**src/rtl/umi_splitter_pkg.sv**
```systemverilog
// Shared UMI splitter definitions: opcode field layout and response classification.
package umi_splitter_pkg;

  localparam int OPCODE_LSB = 0;
  localparam int OPCODE_W   = 8;
  localparam int RESP_BIT   = 0;
  localparam logic [OPCODE_W-1:0] OPCODE_INVALID = 8'h00;

  // Responses carry an odd opcode; OPCODE_INVALID is even, so it lands on the request side.
  function automatic logic is_response(input logic [OPCODE_W-1:0] opcode);
    return opcode[RESP_BIT];
  endfunction

endpackage

```
**src/rtl/umi_out_slice.sv**
```systemverilog
// One-entry registered UMI output buffer; accepts a new packet whenever empty or draining.
module umi_out_slice #(
  parameter int DW = 256,
  parameter int AW = 64,
  parameter int CW = 32
) (
  input  logic          clk,
  input  logic          reset,
  input  logic          i_valid,
  output logic          o_ready,
  input  logic [CW-1:0] i_cmd,
  input  logic [AW-1:0] i_dstaddr,
  input  logic [AW-1:0] i_srcaddr,
  input  logic [DW-1:0] i_data,
  output logic          o_valid,
  input  logic          i_out_ready,
  output logic [CW-1:0] o_cmd,
  output logic [AW-1:0] o_dstaddr,
  output logic [AW-1:0] o_srcaddr,
  output logic [DW-1:0] o_data
);

  logic          r_vld;
  logic [CW-1:0] r_cmd;
  logic [AW-1:0] r_dstaddr;
  logic [AW-1:0] r_srcaddr;
  logic [DW-1:0] r_data;
  logic          w_load;

  assign o_ready = !r_vld || i_out_ready;
  assign w_load  = i_valid && o_ready;

  always_ff @(posedge clk or posedge reset) begin
    if (reset) begin
      r_vld     <= 1'b0;
      r_cmd     <= '0;
      r_dstaddr <= '0;
      r_srcaddr <= '0;
      r_data    <= '0;
    end else if (w_load) begin
      r_vld     <= 1'b1;
      r_cmd     <= i_cmd;
      r_dstaddr <= i_dstaddr;
      r_srcaddr <= i_srcaddr;
      r_data    <= i_data;
    end else if (i_out_ready) begin
      // Fields hold their last value after a drain; only the valid flag clears.
      r_vld <= 1'b0;
    end
  end

  assign o_valid   = r_vld;
  assign o_cmd     = r_cmd;
  assign o_dstaddr = r_dstaddr;
  assign o_srcaddr = r_srcaddr;
  assign o_data    = r_data;

endmodule

```
**src/rtl/umi_req_resp_splitter.sv**
```systemverilog
// Routes each UMI packet to the response or request output by opcode bit 0.
// Optional handshake counters enabled with UMI_SPLITTER_STATS_EN.
module umi_req_resp_splitter
  import umi_splitter_pkg::*;
#(
  parameter int DW = 256,
  parameter int AW = 64,
  parameter int CW = 32
) (
  input  logic          clk,
  input  logic          reset,
  input  logic          umi_in_valid,
  input  logic [CW-1:0] umi_in_cmd,
  input  logic [AW-1:0] umi_in_dstaddr,
  input  logic [AW-1:0] umi_in_srcaddr,
  input  logic [DW-1:0] umi_in_data,
  output logic          umi_in_ready,
`ifdef UMI_SPLITTER_STATS_EN
  output logic [31:0]   resp_count,
  output logic [31:0]   req_count,
`endif
  output logic          umi_resp_out_valid,
  output logic [CW-1:0] umi_resp_out_cmd,
  output logic [AW-1:0] umi_resp_out_dstaddr,
  output logic [AW-1:0] umi_resp_out_srcaddr,
  output logic [DW-1:0] umi_resp_out_data,
  input  logic          umi_resp_out_ready,
  output logic          umi_req_out_valid,
  output logic [CW-1:0] umi_req_out_cmd,
  output logic [AW-1:0] umi_req_out_dstaddr,
  output logic [AW-1:0] umi_req_out_srcaddr,
  output logic [DW-1:0] umi_req_out_data,
  input  logic          umi_req_out_ready
);

  logic w_is_resp;
  logic w_resp_ready;
  logic w_req_ready;

  assign w_is_resp    = is_response(umi_in_cmd[OPCODE_LSB +: OPCODE_W]);
  // Only the selected slice is consulted, so a stalled output never blocks the other.
  assign umi_in_ready = w_is_resp ? w_resp_ready : w_req_ready;

  umi_out_slice #(.DW(DW), .AW(AW), .CW(CW)) u_resp (
    .clk         (clk),
    .reset       (reset),
    .i_valid     (umi_in_valid && w_is_resp),
    .o_ready     (w_resp_ready),
    .i_cmd       (umi_in_cmd),
    .i_dstaddr   (umi_in_dstaddr),
    .i_srcaddr   (umi_in_srcaddr),
    .i_data      (umi_in_data),
    .o_valid     (umi_resp_out_valid),
    .i_out_ready (umi_resp_out_ready),
    .o_cmd       (umi_resp_out_cmd),
    .o_dstaddr   (umi_resp_out_dstaddr),
    .o_srcaddr   (umi_resp_out_srcaddr),
    .o_data      (umi_resp_out_data)
  );

  umi_out_slice #(.DW(DW), .AW(AW), .CW(CW)) u_req (
    .clk         (clk),
    .reset       (reset),
    .i_valid     (umi_in_valid && !w_is_resp),
    .o_ready     (w_req_ready),
    .i_cmd       (umi_in_cmd),
    .i_dstaddr   (umi_in_dstaddr),
    .i_srcaddr   (umi_in_srcaddr),
    .i_data      (umi_in_data),
    .o_valid     (umi_req_out_valid),
    .i_out_ready (umi_req_out_ready),
    .o_cmd       (umi_req_out_cmd),
    .o_dstaddr   (umi_req_out_dstaddr),
    .o_srcaddr   (umi_req_out_srcaddr),
    .o_data      (umi_req_out_data)
  );

`ifdef UMI_SPLITTER_STATS_EN
  logic [31:0] r_resp_count;
  logic [31:0] r_req_count;
  logic        w_hs;

  assign w_hs = umi_in_valid && umi_in_ready;

  always_ff @(posedge clk or posedge reset) begin
    if (reset) begin
      r_resp_count <= '0;
      r_req_count  <= '0;
    end else begin
      if (w_hs && w_is_resp && (r_resp_count != 32'hFFFF_FFFF))
        r_resp_count <= r_resp_count + 32'd1;
      if (w_hs && !w_is_resp && (r_req_count != 32'hFFFF_FFFF))
        r_req_count <= r_req_count + 32'd1;
    end
  end

  assign resp_count = r_resp_count;
  assign req_count  = r_req_count;
`endif

endmodule

```
**config.mk**
```make
export PLATFORM = ihp-sg13g2
export DESIGN_NAME = umi_req_resp_splitter
export DESIGN_NICKNAME = d
export VERILOG_FILES = /design/src/rtl/umi_splitter_pkg.sv /design/src/rtl/umi_out_slice.sv /design/src/rtl/umi_req_resp_splitter.sv
export SDC_FILE = /design/constraint.sdc
export NUM_CORES = 1
export LEC_CHECK = 0
export ABC_CLOCK_PERIOD_IN_PS = 37500
export BUFFER_PORTS_ARGS = -buffer_cell sg13g2_buf_4
export CAP_MARGIN = 20
export CORE_AREA = 35 35 397 400
export DETAILED_ROUTE_END_ITERATION = 8
export DIE_AREA = 0 0 432 435
export PLACE_DENSITY = 0.83
export SLEW_MARGIN = 30
export SYNTH_ARGS = -nofsm -noshare
export SYNTH_HDL_FRONTEND = slang
export SYNTH_SLANG_ARGS = --single-unit
```
**constraint.sdc**
```tcl
create_clock -name clk -period 37.5 [get_ports clk]
set_input_delay 3.75 -clock clk [delete_from_list [all_inputs] [get_ports clk]]
set_output_delay 3.75 -clock clk [all_outputs]
set_load 0.1 [all_outputs]
```
Yosys cells after proc, flatten, opt, wreduce, memory -nomap -nowiden
Index checks and enable logic that the tools add are counted.
- reductions and logical operators: 11
- mux-type cells: 5
- operators with widths (kind ; count):
    $mux 1 ; 5
    $logic_and 1x1->1 ; 4
    $reduce_bool 2->1 ; 2
    $logic_not 1->1 ; 3
    $logic_or 1x1->1 ; 2
- register bits: 834
- input bits: 421
- word-level logic and storage cells: 26
- output and inout port bits: 835

Depth between registers and ports, before layout
Gate-level depths: netlist of the first run.
- depth in word-level cells: 4
- mapped depth: 8
- depth with buffers taken out: 3

Hierarchy
A second synthesis of the first run with hierarchy kept.
- cells, all modules: 1769
- area, all modules: 57999.1 um^2
- by module, submodules not included (module ; sequential area each (um^2) ; area an instance (um^2) ; instances ; cells each):
    umi_out_slice ; 20428.3 ; 28981.4 ; 2 ; 883
    umi_req_resp_splitter ; 0.0 ; 36.3 ; 1 ; 3

Worst setup path after synthesis of the first run
No wires, ideal clock.
- path type: input -> output
- start: in umi_req_out_ready
- end: out umi_in_ready
- path buffers: 0
- stages on the path: 3
- data required time: 33.750 ns
- data arrival time: 4.490 ns
- slack: 29.260 ns
- path through: nand2b_2 nor2_1 a21oi_1
- longest elaborated chain between the ends: 2
- ends and longest elaborated chain (item ; RTL line ; RTL):
    start, declared ; umi_req_resp_splitter.sv:33 ; input logic umi_req_out_ready
    $logic_or 1x1->1 ; umi_out_slice.sv:30 ; assign o_ready = !r_vld || i_out_ready;
    $mux 1 ; umi_req_resp_splitter.sv:42 ; assign umi_in_ready = w_is_resp ? w_resp_ready : w_req_ready;
    end, declared ; umi_req_resp_splitter.sv:17 ; output logic umi_in_ready,
Every way passes these cells.

Worst setup path in the final report of the first run
Same ends and word-level chain as after synthesis.

==> results.py, run 1 <==
metrics = {
    "synthesis": {
        "ys_ff_latch": 834,
        "yosysSeqAreaShare": 0.6944,
        "ys_types": 17,
        "synthCells": 1774,
        "netlist_area_mm2": 0.05883,
        "synth_area_leaders": "dfrbpq_1, mux2_1, buf_8",
        "synthesis.nets": 2195,
        "synth_warnings": 1,
        "synth_top_cell_by_area": "dfrbpq_1",
        "synth.avg_cell_area_um2": 33.16,
        "synth_top_area_frac": 0.6944,
    },
    "clock_tree": {
        "cts_root_buf": "buf_16",
        "cts.sinks": 834,
        "cts_buffers": 122,
        "cts_tree": "done",
        "clkTransAtPathRegs_ns": 0.02,
        "ctsResizeCount": 0,
        "cts_max_path_buffers": 3,
        "cts_max_level": 4,
        "ctsHoldBuffers": 0,
        "cts_setup_buffers": 0,
        "clock_latency_ns": 0.35,
    },
    "drt": {
        "dr.pass1.iters": 4,
        "route.metal4.wl_um": 3485,
        "drc": 0,
        "drt-vias-per-instance": 6.336,
        "topRoutingLayerUsed": "Metal4",
        "wl_metal3_um": 86940,
        "ant_nets": 0,
        "metal2_length_um": 101600,
        "drtIter0Drc": 1072,
        "route.detailed.wl_per_inst_um": 57.67,
        "dr_total_vias": 21090,
        "routed_wl_um": 192000,
    },
    "sta": {
        "fmax_mhz": 125.3,
        "hold_viol": 0,
        "setup-violations-final": 0,
        "fin_crit_ns": 7.983,
        "skew_ns": 0.009755,
        "finalWorstSetupSlack_ns": 29.52,
        "worstMarginPinSlew_ns": 0.3741,
        "tns_ns": 0,
        "maxSlewViolCount": 0,
        "drv_fanout": 1,
        "slew_headroom": 0.8508,
        "period_share": 0.2129,
        "rsz0062_at_grt": "false",
    },
    "run_status": {
        "failed_checks": "max-fanout violations",
        "status": "finished with violations",
    },
    "floorplanning": {
        "initial_core_util": 0.4527,
        "tap-cell-count": 0,
        "die_w_um": 432,
        "die_area_mm2": 0.1879,
        "core_mm2": 0.1300,
        "core.rowCount": 95,
        "fp.dieH_um": 435,
        "io_pins": 1256,
    },
    "worst_setup_path": {
        "worst_setup_path_end_kind": "output pin",
        "crit_top_cell": "buf_4",
        "required_ns": 33.75,
        "worst_path_max_delay_cell": "buf_4",
        "cpPeakStageDelay_ns": 0.20,
        "crit_chain": "buf_4 -> nand2b_2 -> nor2_1 -> a21oi_1 -> buf_4",
        "cp_max_fo": 3,
        "cp-start-kind": "input port",
        "worstPathArrival_ns": 4.23,
        "crit_type": "in -> out",
    },
    "layout": {
        "insertedDiodeCount": 0,
        "syn_to_final_growth_pct": 39.53,
        "layout.nets": 3743,
        "drive_gt1_frac": 0.4172,
        "fillers": 5503,
    },
    "placed_design": {
        "numPortBuffers": 1255,
        "gp_congestion": 0.6565,
        "place_ws_ns": 29.53,
        "dpl.hpwl_um": 164400,
    },
    "power_and_ir_drop": {
        "leakage_nw": 3906,
        "total_power_mw": 3.193,
        "powerDensity_mw_per_mm2": 38.90,
        "ir_drop_v": 0.0003653,
    },
    "grt": {
        "grt_pass1_wl_um": 249000,
        "grt_use_total": 0.1266,
        "grt_max_degree": 17,
        "antenna_found_initial": 0,
        "grt_overflow": 0,
        "grt_pass1_vias": 22440,
    },
    "flow_run": {
        "maxCapViolations": 0,
    },
    "min_path": {
        "hold_class": "reg -> reg",
    },
}
## per-stage QoR
stage,cells,hold slack (ns),instance area (um2),utilization
CTS,3329,0.3037,82090,0.6316
global placement,3198,0.2873,76190,0.5862
floorplan,1774,0.5446,58830,-
finish,3329,0.3073,82090,0.6316
global route,3329,0.3233,82090,0.6316
detailed placement,3198,0.2779,76190,0.5862
## power by group
| group | internal (mW) | switching, mW |
|---|---|---|
| combinational | 0.266 | 0.707 |
| clock | 0.502 | 0.260 |
| sequential | 1.39 | 0.0662 |
## worst max-delay path: cells and delay by family
family / cells / cell delay [ns]
buf+inv: 2 / 0.26
simple gates: 2 / 0.13
compound gates: 1 / 0.09
## logic make-up (layout without fill, tap and decap cells)
family,Yosys count,after routing,share of synthesized area
muxes,830,830,0.2560
AOI/OAI and AO/OA,2,2,0.0003084
DFF,834,834,0.6944
buffers and inverters,99,1654,0.04765
and+or+nand+nor,9,9,0.001634
## layout make-up
cell class	count	area (um2)	share of cell area
Sequential cell	834	40860	0.4977
Timing Repair Buffer	1521	20150	0.2454
Inverter	2	10.89	0.0001326
Multi-Input combinational cell	841	15170	0.1848
Clock buffer	130	5897	0.07183
Clock inverter	1	5.443	0.00006631
## Yosys cell counts
cell type and n:
dfrbpq_1 834, mux2_1 830, buf_8 71, buf_16 24, buf_4 2, inv_1 2
a21oi_1 1, and2_1 1, nand2_2 1, nand2b_1 1, nand2b_2 1, nand3b_1 1
nor2_1 1, nor2_2 1, nor2b_2 1, o21ai_1 1, or2_1 1
## layer usage
layer	GRT usage	vias up
Metal1	-	10130
Metal5	0	-
Metal3	0.2078	360
Metal4	0.002243	0
Metal2	0.3060	10600
## flip-flops by register name, summed over array words and instances, names as in the netlist
register / cells
u_req.o_data: 256
u_resp.o_valid: 1
u_resp.o_dstaddr: 64
u_req.o_valid: 1
u_resp.o_srcaddr: 64
u_req.o_dstaddr: 64
u_resp.o_cmd: 32
u_req.o_cmd: 32
u_resp.o_data: 256
u_req.o_srcaddr: 64
## placed cells by master (no fill, tap or decap)
cell	Yosys	final
a21oi_1	1	1
and2_1	1	1
buf_1	0	266
buf_16	24	130
buf_4	2	1255
dfrbpq_1	834	834
inv_1	2	3
mux2_1	830	830
nand2_2	1	1
nand2b_1	1	1
nand2b_2	1	1
nand3b_1	1	1
nor2_1	1	1
nor2_2	1	1
nor2b_2	1	1
o21ai_1	1	1
or2_1	1	1
## worst paths after layout
path	from	slack, ns	end	cells after the start
max	umi_req_out_ready	29.52	umi_in_ready	5
min	u_req.o_valid	0.31	u_req.o_valid	2
max reg2reg	u_req.o_valid	34.49	u_req.o_srcaddr[63]	12
min reg2reg	u_req.o_valid	0.31	u_req.o_valid	2
max in group asynchronous	reset	31.46	u_req.o_cmd[20]	12
min in group asynchronous	reset	4.06	u_req.o_data[204]	3
No activity file was read; power rests on OpenSTA's default activity.
==> inputs of run 2 (changes only) <==
ABC_CLOCK_PERIOD_IN_PS = 6700   (was 37500)
CORE_AREA = default   (was 35 35 397 400)
CORE_MARGIN = 35   (was default)
CORE_UTILIZATION = 45   (was default)
DIE_AREA = default   (was 0 0 432 435)
PLACE_DENSITY = 0.86   (was 0.83)
clock period = 6.7 ns   (was 37.5 ns; I/O delays follow)
==> results.py, run 2 (same netlist as run 1, synthesis figures left out) <==
metrics = {
    "clock_tree": {
        "ctsResizeCount": 0,
        "cts_buffers": 122,
        "cts_tree": "done",
        "clock_latency_ns": 0.36,
        "cts_root_buf": "buf_16",
        "ctsHoldBuffers": 0,
        "clkTransAtPathRegs_ns": 0.02,
        "cts_max_path_buffers": 3,
        "cts_max_level": 4,
        "cts_setup_buffers": 0,
        "cts.sinks": 834,
    },
    "sta": {
        "fin_crit_ns": 2.712,
        "maxSlewViolCount": 0,
        "rsz0062_at_grt": "false",
        "period_share": 0.4047,
        "slew_headroom": 0.7179,
        "drv_fanout": 1,
        "worstMarginPinSlew_ns": 0.7075,
        "tns_ns": 0,
        "skew_ns": 0.01277,
        "hold_viol": 0,
        "fmax_mhz": 368.8,
        "setup-violations-final": 0,
    },
    "min_path": {
        "min_to": "u_req.o_cmd[0]",
        "hold_path_startpoint": "u_req.o_cmd[0]",
        "hold_class": "reg -> reg",
        "hold_depth": 1,
    },
    "layout": {
        "layout.nets": 3750,
        "final_common_cell": "buf_4",
        "syn_to_final_growth_pct": 39.62,
        "insertedDiodeCount": 0,
        "stdcell_count": 3335,
        "drive_gt1_frac": 0.4168,
        "fillers": 5206,
        "most-common-layout-cells": "buf_4, dfrbpq_1, mux2_1",
    },
    "floorplanning": {
        "core_mm2": 0.1284,
        "io_pins": 1256,
        "die_area_mm2": 0.1863,
        "die_w_um": 431.6,
        "tap-cell-count": 0,
        "fp.dieH_um": 431.6,
        "core.rowCount": 94,
        "initial_core_util": 0.4581,
    },
    "placed_design": {
        "numPortBuffers": 1255,
        "place_inst": 3205,
        "gp_congestion": 0.6701,
        "dpl.hpwl_um": 166700,
    },
    "worst_setup_path": {
        "worst_path_max_delay_cell": "nand3b_1",
        "crit_chain": "buf_4 -> nand2b_2 -> nand3b_1 -> buf_1 -> buf_1 -> buf_1 -> buf_1 -> buf_1 -> buf_1 -> mux2_1",
        "worst_setup_path_end_kind": "flip-flop",
        "r2r_slack_ns": 4.22,
        "required_ns": 6.92,
        "cp_top_family": "buffers and inverters",
        "cp-start-kind": "input port",
        "worstPathArrival_ns": 2.94,
        "cp_max_fo": 8,
        "cpPeakStageDelay_ns": 0.58,
        "r2r_start": "u_req.o_valid",
        "crit_top_cell": "buf_1",
        "r2r_cells": 9,
        "cp_num_buf_inv": 7,
        "timing.rr.end": "u_req.o_dstaddr[61]",
        "crit_type": "in -> reg",
    },
    "grt": {
        "grt_pass1_wl_um": 251100,
        "grt_overflow": 0,
        "grt_pass1_vias": 22680,
        "grt_max_degree": 17,
        "grt_use_total": 0.1299,
        "antenna_found_initial": 1,
    },
    "power_and_ir_drop": {
        "p_int_mw": 12.07,
        "pwr-share-clk": 0.239,
        "powerDensity_mw_per_mm2": 217.6,
        "ir_drop_v": 0.002462,
        "leakage_nw": 3844,
        "switching_share": 0.3246,
        "netSwitchingPower_mw": 5.802,
        "p_seq_frac": 0.456,
        "pwr-share-comb": 0.305,
    },
    "drt": {
        "dr.pass1.iters": 4,
        "drtIter0Drc": 1312,
        "route.detailed.wl_per_inst_um": 58.68,
        "dr_total_vias": 21430,
        "routed_wl_um": 195700,
        "drt-vias-per-instance": 6.426,
        "ant_nets": 0,
        "drc": 0,
    },
    "flow_run": {
        "maxCapViolations": 0,
    },
    "run_status": {
        "status": "finished with violations",
        "failed_checks": "max-fanout violations",
    },
}
[run 2: per-stage QoR]
stage,total power [mW],util,hold slack [ns],instance area (um2),worst slack [ns]
3_5_place_dp,13.61,0.5937,0.2796,76240,3.519
5_1_grt,18.19,0.6396,0.3029,82140,3.761
3_3_place_gp,13.56,0.5937,0.2802,76240,3.570
4_1_cts,17.86,0.6396,0.2873,82140,3.909
6_report,17.87,0.6396,0.2919,82140,3.988
2_1_floorplan,11.91,-,0.5446,58840,2.278
[run 2: routing by layer]
layer | share of wire | routed length [um] | vias up | global-route usage
Metal3 | 0.45 | 88530 | 420 | 0.2117
Metal5 | 0.00079 | 154 | - | 0.0003289
Metal1 | - | - | 10140 | -
Metal4 | 0.019 | 3720 | 4 | 0.001816
Metal2 | 0.53 | 103300 | 10870 | 0.3153
[run 2: worst max path at each step]
stage,from,endpoint,slack (ns),cells after the start
4_1_cts,umi_req_out_ready,u_req.o_dstaddr[61],3.91,10
3_5_place_dp,umi_req_out_ready,u_req.o_srcaddr[6],3.52,10
3_3_place_gp,umi_req_out_ready,u_req.o_dstaddr[61],3.57,10
6_report,umi_req_out_ready,u_req.o_dstaddr[61],3.99,10
5_1_grt,umi_req_out_ready,u_req.o_dstaddr[61],3.76,10
2_1_floorplan,reset,u_req.o_cmd[0],2.28,1
[run 2: layout make-up]
type                       instances  area (um2)  share of cell area
sequential                       834       40860              0.4974
timing repair buffer            1528       20200              0.2459
multi-input combinational        841       15170              0.1847
clock buffer                     130        5897             0.07179
inverter                           2       16.33           0.0001988
[run 2: power groups by stage]
stage | Sequential [mW] | Clock [mW] | Combinational [mW]
4_1_cts | 8.15 | 4.26 | 5.46
5_1_grt | 8.21 | 4.42 | 5.56
3_5_place_dp | 8.17 | 0 | 5.44
3_3_place_gp | 8.16 | 0 | 5.40
2_1_floorplan | 11.2 | 0 | 0.714
6_report | 8.15 | 4.27 | 5.45
